$ cat src/rtl/crc_pkg.sv
// Shared constants and state encoding for the serial CRC engine.
// Provides the CRC16 (Select/access) and CRC5 (Query) parameter sets.
package crc_pkg;

    localparam logic [15:0] CRC16_POLY       = 16'h1021;
    localparam logic [15:0] CRC16_INIT       = 16'hFFFF;
    localparam logic [15:0] CRC16_RESIDUE    = 16'h1D0F;
    localparam logic        CRC16_INVERT_OUT = 1'b1;

    localparam logic [4:0]  CRC5_POLY        = 5'h09;
    localparam logic [4:0]  CRC5_INIT        = 5'h09;
    localparam logic [4:0]  CRC5_RESIDUE     = 5'h00;
    localparam logic        CRC5_INVERT_OUT  = 1'b0;

    typedef enum logic {
        ST_ACC   = 1'b0,
        ST_SHIFT = 1'b1
    } crc_state_e;

endpackage

$ cat src/rtl/crc_lfsr_step.sv
// One-bit serial CRC update (MSB-first), purely combinational.
// Shared with the TX-side CRC generator.
module crc_lfsr_step
    import crc_pkg::*;
#(
    parameter int unsigned      WIDTH = 16,
    parameter logic [WIDTH-1:0] POLY  = CRC16_POLY
) (
    input  logic [WIDTH-1:0] crc_i,
    input  logic             bit_i,
    output logic [WIDTH-1:0] crc_next_o
);

    logic fb;

    always_comb begin
        fb         = bit_i ^ crc_i[WIDTH-1];
        crc_next_o = {crc_i[WIDTH-2:0], 1'b0} ^ (fb ? POLY : '0);
    end

endmodule

$ cat src/rtl/crc_engine.sv
// Serial CRC engine: accumulates received bits, checks the residue and
// serialises the (optionally complemented) CRC MSB-first for replies.
module crc_engine
    import crc_pkg::*;
#(
    parameter int unsigned      WIDTH      = 16,
    parameter logic [WIDTH-1:0] POLY       = CRC16_POLY,
    parameter logic [WIDTH-1:0] INIT       = CRC16_INIT,
    parameter logic [WIDTH-1:0] RESIDUE    = CRC16_RESIDUE,
    parameter logic             INVERT_OUT = CRC16_INVERT_OUT
) (
    input  logic             crcinclk,
    input  logic             reset,
    input  logic             start,
    input  logic             bitin_valid,
    input  logic             crcbitin,
    input  logic             check,
    input  logic             gen,
    output logic [WIDTH-1:0] crc,
    output logic             crc_valid,
    output logic             crc_ok,
    output logic             bitout,
    output logic             bitout_valid,
    output logic             busy,
    output logic             done
);

    localparam int unsigned   CW      = (WIDTH > 1) ? $clog2(WIDTH) : 1;
    localparam logic [CW-1:0] CNT_TOP = CW'(WIDTH - 1);

    crc_state_e       state_q, state_d;
    logic [WIDTH-1:0] crc_q, crc_d;
    logic [WIDTH-1:0] crc_next;
    logic [CW-1:0]    cnt_q, cnt_d;
    logic             crc_ok_q, crc_ok_d;
    logic             crc_valid_q, crc_valid_d;

    crc_lfsr_step #(
        .WIDTH (WIDTH),
        .POLY  (POLY)
    ) u_step (
        .crc_i      (crc_q),
        .bit_i      (crcbitin),
        .crc_next_o (crc_next)
    );

    always_comb begin
        state_d     = state_q;
        crc_d       = crc_q;
        cnt_d       = cnt_q;
        crc_ok_d    = crc_ok_q;
        crc_valid_d = 1'b0;
        unique case (state_q)
            ST_ACC: begin
                if (start) begin
                    crc_d    = INIT;
                    crc_ok_d = 1'b0;
                end else if (gen) begin
                    state_d = ST_SHIFT;
                    cnt_d   = CNT_TOP;
                end else begin
                    if (bitin_valid) begin
                        crc_d = crc_next;
                    end
                    // crc_d already holds the post-update value when a bit arrives with check
                    if (check) begin
                        crc_ok_d    = (crc_d == RESIDUE);
                        crc_valid_d = 1'b1;
                    end
                end
            end
            ST_SHIFT: begin
                if (start) begin
                    state_d  = ST_ACC;
                    crc_d    = INIT;
                    crc_ok_d = 1'b0;
                end else if (cnt_q == '0) begin
                    state_d = ST_ACC;
                end else begin
                    cnt_d = cnt_q - 1'b1;
                end
            end
            default: state_d = ST_ACC;
        endcase
    end

    always_ff @(posedge crcinclk or posedge reset) begin
        if (reset) begin
            state_q     <= ST_ACC;
            crc_q       <= INIT;
            cnt_q       <= '0;
            crc_ok_q    <= 1'b0;
            crc_valid_q <= 1'b0;
        end else begin
            state_q     <= state_d;
            crc_q       <= crc_d;
            cnt_q       <= cnt_d;
            crc_ok_q    <= crc_ok_d;
            crc_valid_q <= crc_valid_d;
        end
    end

    // Serial outputs decode straight from the SHIFT state so the first bit
    // appears the cycle after gen and done coincides with the last bit.
    always_comb begin
        busy         = (state_q == ST_SHIFT);
        bitout_valid = busy;
        bitout       = busy & (crc_q[cnt_q] ^ INVERT_OUT);
        done         = busy && (cnt_q == '0);
    end

    assign crc       = crc_q;
    assign crc_ok    = crc_ok_q;
    assign crc_valid = crc_valid_q;

endmodule

$ cat config.mk
export PLATFORM = ihp-sg13g2
export DESIGN_NAME = crc_engine
export DESIGN_NICKNAME = d
export VERILOG_FILES = /design/src/rtl/crc_pkg.sv /design/src/rtl/crc_lfsr_step.sv /design/src/rtl/crc_engine.sv
export SDC_FILE = /design/constraint.sdc
export NUM_CORES = 1
export LEC_CHECK = 0
export ABC_AREA = 1
export BUFFER_PORTS_ARGS = -buffer_cell sg13g2_buf_2
export CAP_MARGIN = 25
export CORE_MARGIN = 24
export CORE_UTILIZATION = 35
export CTS_BUF_LIST = sg13g2_buf_8
export DETAILED_ROUTE_END_ITERATION = 10
export PLACE_DENSITY = 0.55
export SYNTH_ARGS = -nofsm -noshare
export SYNTH_HDL_FRONTEND = slang
export SYNTH_SLANG_ARGS = --single-unit
export TNS_END_PERCENT = 50
$ cat constraint.sdc
create_clock -name crcinclk -period 1.15 [get_ports crcinclk]
set_input_delay 0.23 -clock crcinclk [delete_from_list [all_inputs] [get_ports crcinclk]]
set_output_delay 0.23 -clock crcinclk [all_outputs]
set_load 0.01 [all_outputs]
==> impl_metrics.json, run 1 <==
{
  "die_area_um2": 18600,
  "drv_slew": 0,
  "relSlewSlack_pct": 92.0,
  "grt_util_metal4_pct": 0,
  "grt_max_degree": 9,
  "mostFrequentLayoutCells": "nand2_1 (61), buf_2 (30), o21ai_1 (23)",
  "track_usage_pct": 4.53,
  "drt-total-wl_mm": 5.93,
  "place_hpwl_mm": 4.76,
  "r2r_setup_slack_ns": 0.18,
  "grt_pass1_vias": 1463,
  "grt_pass1_wl_mm": 9.24,
  "dr_wl_metal3_mm": 2.92,
  "floorplan.initialDensity_pct": 37.3,
  "die_w_um": 137,
  "ys.flop_type": "dfrbpq_1",
  "grt_overflow": 0,
  "r2r_cells": 7,
  "grt.busiest_layer": "Metal2",
  "n_fill_cell": 485,
  "die_h_um": 137,
  "r2r-start": "crc[15]",
  "critPathMaxFanout": 7,
  "cts_tree": "built",
  "cp_num_cells": 7,
  "vias": 1406,
  "cp-start-kind": "flip-flop",
  "use_metal3_pct": 7.90,
  "endpoint": "bitout",
  "clk_pin_slew_ns": 0.03,
  "vias_per_cell": 5.49,
  "antenna_cells": 0,
  "clock_latency_ns": 0.14,
  "cp_data_required_time_ns": 0.92,
  "drive_gt1_share_pct": 34.8,
  "synth_area_per_cell_um2": 13.0,
  "drc": 0,
  "cts_max_level": 2,
  "final_common_cell": "nand2_1",
  "power_mw": 2.05,
  "critPathSlowestCell": "dfrbpq_2",
  "synth_cell_type_count": 21,
  "synthesis.nets": 218,
  "drt_pass1_iterations": 4,
  "period_share_pct": 97.1,
  "r2r_end": "crc_ok",
  "grt_setup_unrepaired": "true",
  "worstMarginPinSlew_ns": 0.201,
  "max_clock_freq_mhz": 896,
  "path_cells": "buf_8, nor2_2, a21oi_2, a21oi_2, nand4_1, nor2b_2, buf_2",
  "rows": 22,
  "root_buffer": "buf_8",
  "maxCapViolCount": 0,
  "crit_type": "flip-flop to primary output",
  "cp_slowest_stage_delay_ns": 0.20,
  "dr.first_iter.drc_count": 60,
  "ys_ff_latch": 23,
  "syn_area_um2": 2740,
  "antenna_left": 0,
  "hold_depth": 2,
  "nWellTaps": 0,
  "p_leak_nw": 268,
  "netlist_instances": 211,
  "pin_count": 29,
  "ys_seq_area_share_pct": 41.1,
  "hold_viol": 0,
  "wl_metal4_um": 50,
  "grt_use_metal2_pct": 10.5,
  "final_nets": 264,
  "p_per_area_nw_per_um2": 630,
  "fin_crit_ns": 1.12,
  "final_util_pct": 44.3,
  "fanout_violations": 0,
  "startpoint": "cnt_q[2]",
  "cp_top_family": "simple AND/OR/NAND/NOR gates",
  "cpMostUsedCell": "a21oi_2",
  "cts-buffers-inserted": 5,
  "peakVddDrop_v": 0.0153,
  "coreArea_um2": 7340,
  "wl_metal2_mm": 2.95,
  "finalSetupViolCount": 0,
  "wl_per_cell_um": 23.1,
  "skew_ns": 0.00279,
  "cp_num_buf_inv": 2,
  "hold_path_class": "primary input to flip-flop",
  "gp_congestion": 0.497,
  "ys_warn_count": 1,
  "clockBufferDepth": 2,
  "antenna_found_initial": 0,
  "portBuffers": 28,
  "worstPathArrival_ns": 0.89,
  "syn_to_final_growth_pct": 18.7,
  "outcome": "finished clean",
  "endpoint_kind": "primary output",
  "cts_sinks": 23
}
[what timing repair did]
action,CTS,global route
endpoints found under the setup margin,1,1
pin swaps,1,4
hold buffers,0,0
gates resized for setup,9,9
setup buffers,2,1
[worst min-delay path by stage]
| stage | endpoint | slack, ns | from |
|---|---|---|---|
| 2_1_floorplan | crc[1] | 0.27 | crc[1] |
| 3_3_place_gp | crc[2] | 0.28 | crc[2] |
| 3_5_place_dp | crc[1] | 0.28 | crc[1] |
| 4_1_cts | crc_valid | 0.24 | check |
| 5_1_grt | crc_valid | 0.24 | check |
| 6_report | crc_valid | 0.25 | check |
[state kept, by name (all words and copies together) (netlist names)]
name,count
crc,16
cnt_q,4
crc_ok,1
crc_valid,1
bitout_valid,1
[where the power goes]
group	switching [mW]	internal, mW
Sequential	0.0332	1.14
Clock	0.207	0.323
Combinational	0.199	0.151
[synthesized netlist by cell type (2+ instances only)]
cell | number | area, um2
o21ai_1 | 23 | 209
buf_8 | 2 | 47.2
nand2_1 | 62 | 450
nand4_1 | 2 | 21.8
nor2_2 | 7 | 76.2
nand2_2 | 21 | 229
inv_2 | 4 | 29.0
buf_2 | 2 | 18.1
inv_1 | 22 | 120
nor2_1 | 16 | 116
nor2b_1 | 3 | 27.2
dfrbpq_1 | 23 | 1130
nor3_1 | 2 | 18.1
nand3_1 | 9 | 81.6
a21oi_1 | 7 | 63.5
[through the flow]
step           setup WS [ns]  cell area, um2  hold WS [ns]  instances  setup TNS (ns)
6_report              0.0335            3260         0.248        256               0
5_1_grt              -0.0516            3260         0.242        256         -0.0516
4_1_cts              0.00187            3210         0.243        255               0
3_5_place_dp         0.00902            3040         0.281        247               0
3_3_place_gp          0.0502            3040         0.281        247               0
2_1_floorplan          0.246            2740         0.267        211               0
[routing by layer]
| metal | vias to the layer above | share of wire (%) |
|---|---|---|
| Metal1 | 765 | - |
| Metal5 | - | 0 |
| Metal3 | 6 | 49 |
| Metal4 | 0 | 0.84 |
| Metal2 | 635 | 50 |
[area by class of cell]
class | instances | area [um2] | share of cell area [%]
clock buffers | 5 | 118 | 3.62
clock inverters | 1 | 5.44 | 0.167
inverters | 27 | 172 | 5.30
multi-input cells | 155 | 1370 | 42.2
flip-flops and latches | 23 | 1130 | 34.8
repair buffers | 45 | 454 | 13.9
[kinds of logic after synthesis]
kind of cell | after synthesis | synth area share (%)
simple gates | 123 | 37.5
compound gates | 30 | 9.93
flops | 23 | 41.1
buf+inv | 33 | 10.4
xor+xnor | 2 | 1.06
Note: power is estimated with default switching activity, not from simulation.
==> inputs of run 2 (changes only) <==
--- a/config.mk
+++ b/config.mk
@@ -10,7 +10,7 @@
 export CAP_MARGIN = 25
 export CORE_MARGIN = 24
 export CORE_UTILIZATION = 35
-export CTS_BUF_LIST = sg13g2_buf_8
+export CTS_BUF_LIST = sg13g2_buf_16
 export DETAILED_ROUTE_END_ITERATION = 10
 export PLACE_DENSITY = 0.55
 export SYNTH_ARGS = -nofsm -noshare
==> impl_metrics.json, run 2 (synthesized netlist as in run 1, its figures left out) <==
{
  "skew_ns": 0.00142,
  "largest_reg_flops": 16,
  "mostFrequentLayoutCells": "nand2_1 (61), buf_2 (30), o21ai_1 (23)",
  "crit_type": "flip-flop to primary output",
  "track_usage_pct": 4.54,
  "r2r_end": "crc_ok",
  "final_util_pct": 45.7,
  "vias": 1386,
  "hold_viol": 0,
  "cp_slowest_stage_delay_ns": 0.20,
  "clockBufferDepth": 2,
  "n_fill_cell": 471,
  "maxCapViolCount": 0,
  "cts-buffers-inserted": 5,
  "floorplan.initialDensity_pct": 37.3,
  "multi_input_area_um2": 1370,
  "nWellTaps": 0,
  "finalSetupViolCount": 0,
  "die_w_um": 137,
  "cts_hold_buffers": 0,
  "grt_overflow": 0,
  "drt_pass1_iterations": 4,
  "grt_pass1_vias": 1476,
  "clk_pin_slew_ns": 0.02,
  "max_clock_freq_mhz": 895,
  "r2r_cells": 7,
  "peakVddDrop_v": 0.0183,
  "pin_count": 29,
  "die_h_um": 137,
  "grt_max_degree": 9,
  "wl_per_cell_um": 23.2,
  "place_hpwl_mm": 4.76,
  "portBuffers": 28,
  "hold_end": "crc_valid",
  "vias_per_cell": 5.44,
  "antenna_cells": 0,
  "whs_ns": 0.258,
  "worstMarginPinSlew_ns": 0.199,
  "seqPwrFrac_pct": 48.8,
  "ff_latch_area_um2": 1130,
  "p_leak_nw": 266,
  "endpoint_kind": "primary output",
  "drive_gt1_share_pct": 35.3,
  "clock_latency_ns": 0.14,
  "p_sw_uw": 481,
  "period_share_pct": 97.2,
  "drt-total-wl_mm": 5.92,
  "hold_depth": 2,
  "combPwrFrac_pct": 14.4,
  "die_area_um2": 18600,
  "coreArea_um2": 7340,
  "cpMostUsedCell": "a21oi_2",
  "r2r_setup_slack_ns": 0.18,
  "grt_setup_unrepaired": "true",
  "fin_crit_ns": 1.12,
  "cp_data_required_time_ns": 0.92,
  "antenna_found_initial": 0,
  "grt_pass1_wl_mm": 9.27,
  "power_mw": 2.40,
  "dr.first_iter.drc_count": 55,
  "drv_slew": 0,
  "rows": 22,
  "cts_max_level": 2,
  "gp_congestion": 0.497,
  "drc": 0,
  "sw_frac_of_total_pct": 20.0,
  "hold_path_class": "primary input to flip-flop",
  "power.internal_mw": 1.92,
  "fanout_violations": 0,
  "cp-start-kind": "flip-flop",
  "cts_tree": "built",
  "critPathMaxFanout": 7,
  "cp_num_buf_inv": 2,
  "antenna_left": 0,
  "r2r-start": "crc[15]",
  "pre_cts_ws_ns": 0.00902,
  "critPathSlowestCell": "dfrbpq_2",
  "outcome": "finished clean",
  "syn_to_final_growth_pct": 22.5,
  "worstPathArrival_ns": 0.89,
  "dpl-instance-area_um2": 3040,
  "hp-start": "check",
  "root_buffer": "buf_16",
  "path_cells": "buf_8, nor2_2, a21oi_2, a21oi_2, nand4_1, nor2b_2, buf_2",
  "setup_slack_ns": 0.0325,
  "cp_top_family": "simple AND/OR/NAND/NOR gates",
  "relSlewSlack_pct": 92.1,
  "final_nets": 263,
  "p_per_area_nw_per_um2": 716,
  "final_common_cell": "nand2_1",
  "final_cell_area_um2": 3360,
  "p_clk_share_pct": 36.8,
  "cts_sinks": 23
}
-- run 2: changes by cell type in the layout (fill, tap and decap cells not counted), sizes merged --
cell | before | now
buf | 50 | 49
-- run 2: cell type report --
class                      instances  share of cell area [%]
multi-input combinational        155                    40.9
sequential                        23                    33.7
timing repair buffer              44                    13.3
clock buffer                       5                    6.75
inverter                          27                    5.19
clock inverter                     1                   0.162
-- run 2: repair_timing --
item / in CTS / in global routing
endpoints found under the setup margin: 1 / 1
pin swaps: 0 / 5
setup buffers: 1 / 1
gates resized for setup: 8 / 11
gates cloned: 0 / 0
-- run 2: worst max-delay path by stage --
stage                   to  slack [ns]   startpoint  cells after the start
detailed placement  crc_ok       0.009  bitin_valid                     10
CTS                 bitout       0.002     cnt_q[1]                      7
floorplan           bitout        0.25     cnt_q[2]                      7
global route        bitout       -0.04     cnt_q[2]                      8
global placement    crc_ok        0.05  bitin_valid                     10
finish              bitout        0.03     cnt_q[2]                      7
-- run 2: power groups by stage --
stage	combinational [mW]	sequential, mW	clock (mW)
after floorplan	0.210	1.16	0
after global placement	0.311	1.17	0
after detailed placement	0.310	1.17	0
after CTS	0.321	1.17	0.892
after global routing	0.387	1.18	0.928
final	0.346	1.17	0.885
-- run 2: through the flow --
| step | setup TNS [ns] | instances |
|---|---|---|
| final | 0 | 255 |
| after global routing | -0.0435 | 255 |
| after CTS | 0 | 254 |
| after detailed placement | 0 | 247 |
| after global placement | 0 | 247 |
| after floorplan | 0 | 211 |
-- run 2: metal layers --
metal   vias to the layer above  GRT usage, %  share of wire (%)  routed length, um
Metal2                      618          10.1                 50               2950
Metal1                      761             -                  -                  -
Metal4                        0         0.151                1.3                 78
Metal3                        7          8.13                 49               2890
Metal5                        -             0                  0                  0
==> inputs of run 3 (changes only) <==
--- a/config.mk
+++ b/config.mk
@@ -12,6 +12,7 @@
 export CORE_UTILIZATION = 35
 export CTS_BUF_LIST = sg13g2_buf_16
 export DETAILED_ROUTE_END_ITERATION = 10
+export MAX_ROUTING_LAYER = Metal4
 export PLACE_DENSITY = 0.55
 export SYNTH_ARGS = -nofsm -noshare
 export SYNTH_HDL_FRONTEND = slang
==> impl_metrics.json, run 3 (synthesized netlist as in run 1, its figures left out) <==
{
  "grt_max_degree": 9,
  "crit_type": "flip-flop to primary output",
  "p_per_area_nw_per_um2": 715,
  "die_h_um": 137,
  "cts_max_level": 2,
  "maxCapViolCount": 0,
  "place_hpwl_mm": 4.76,
  "endpoint": "bitout",
  "cts_sinks": 23,
  "cp_slowest_stage_delay_ns": 0.20,
  "antenna_cells": 0,
  "hold_viol": 0,
  "worstMarginPinSlew_ns": 0.198,
  "grt_overflow": 0,
  "worstPathArrival_ns": 0.89,
  "period_share_pct": 97.6,
  "max_clock_freq_mhz": 891,
  "final_common_cell": "nand2_1",
  "clk_pin_slew_ns": 0.02,
  "drc": 0,
  "drive_gt1_share_pct": 35.3,
  "cp-start-kind": "flip-flop",
  "mostFrequentLayoutCells": "nand2_1 (61), buf_2 (30), o21ai_1 (23)",
  "floorplan.initialDensity_pct": 37.3,
  "skew_ns": 0.00107,
  "clock_latency_ns": 0.13,
  "track_usage_pct": 6.29,
  "die_w_um": 137,
  "critPathMaxFanout": 7,
  "vias_per_cell": 5.42,
  "drt_pass1_iterations": 4,
  "p_leak_nw": 266,
  "peakVddDrop_v": 0.0184,
  "syn_to_final_growth_pct": 22.5,
  "dr.first_iter.drc_count": 50,
  "rows": 22,
  "antenna_found_initial": 0,
  "pin_count": 29,
  "clockBufferDepth": 2,
  "startpoint": "cnt_q[2]",
  "path_cells": "buf_8, nor2_2, a21oi_2, a21oi_2, nand4_1, nor2b_2, buf_2",
  "wl_per_cell_um": 23.1,
  "grt_pass1_wl_mm": 9.26,
  "final_util_pct": 45.7,
  "setup-tns-final_ns": 0,
  "cts_tree": "built",
  "fin_crit_ns": 1.12,
  "root_buffer": "buf_16",
  "endpoint_kind": "primary output",
  "coreArea_um2": 7340,
  "relSlewSlack_pct": 92.1,
  "gp_congestion": 0.613,
  "whs_ns": 0.258,
  "cp_num_buf_inv": 2,
  "r2r_setup_slack_ns": 0.17,
  "grt_pass1_vias": 1483,
  "largest_reg_flops": 16,
  "final_nets": 263,
  "cts-buffers-inserted": 5,
  "r2r-start": "crc[15]",
  "portBuffers": 28,
  "cp_data_required_time_ns": 0.92,
  "drv_slew": 0,
  "finalSetupViolCount": 0,
  "cpMostUsedCell": "a21oi_2",
  "vias": 1382,
  "antenna_left": 0,
  "grt_setup_unrepaired": "true",
  "drt-total-wl_mm": 5.90,
  "die_area_um2": 18600,
  "pre_cts_ws_ns": 0.00902,
  "cp_top_family": "simple AND/OR/NAND/NOR gates",
  "hold_path_class": "primary input to flip-flop",
  "r2r_cells": 7,
  "outcome": "finished clean",
  "setup_slack_ns": 0.0275,
  "fanout_violations": 0,
  "cts_hold_buffers": 0,
  "critPathSlowestCell": "dfrbpq_2",
  "cp_num_cells": 7,
  "nWellTaps": 0,
  "r2r_end": "crc_ok"
}
run 3: cell counts in the layout (fill, tap and decap cells not counted):
Identical to the previous run, type by type.
run 3: layout make-up:
cell class,instances,area [um2]
Clock buffer,5,227
Clock inverter,1,5.44
Fill cell,471,3990
Inverter,27,174
Multi-Input combinational cell,155,1370
Sequential cell,23,1130
Timing Repair Buffer,44,446
run 3: timing repair:
| action | 4_1_cts | 5_1_grt |
|---|---|---|
| gates resized for setup | 8 | 11 |
| setup buffers | 1 | 1 |
| setup endpoints to repair | 1 | 1 |
| pin swaps | 0 | 5 |
| endpoints found under the hold margin | 0 | 0 |
run 3: how the worst min path moves through the flow:
| stage | start | end | depth (start not counted) |
|---|---|---|---|
| 5_1_grt | check | crc_valid | 2 |
| 3_3_place_gp | crc[2] | crc[2] | 2 |
| 4_1_cts | check | crc_valid | 2 |
| 6_report | check | crc_valid | 2 |
| 3_5_place_dp | crc[1] | crc[1] | 2 |
| 2_1_floorplan | crc[1] | crc[1] | 2 |
run 3: per-layer routing:
layer   up-vias  routed length, um  global-route usage (%)
Metal4        0                102                   0.151
Metal1      762                  -                       -
Metal3       14               2880                    7.88
Metal2      606               2920                    10.4
Metal5        -                  0                       -
run 3: power by group:
part | switching [mW] | internal (mW) | total, mW
sequential | 0.0345 | 1.14 | 1.17
combinational | 0.197 | 0.149 | 0.346
clock | 0.245 | 0.635 | 0.881
total | 0.477 | 1.92 | 2.40
run 3: metrics by stage:
step,cell area [um2],instances,power (mW)
after CTS,3300,254,2.38
after detailed placement,3040,247,1.48
after global placement,3040,247,1.48
final,3360,255,2.40
after global routing,3360,255,2.49
after floorplan,2740,211,1.37
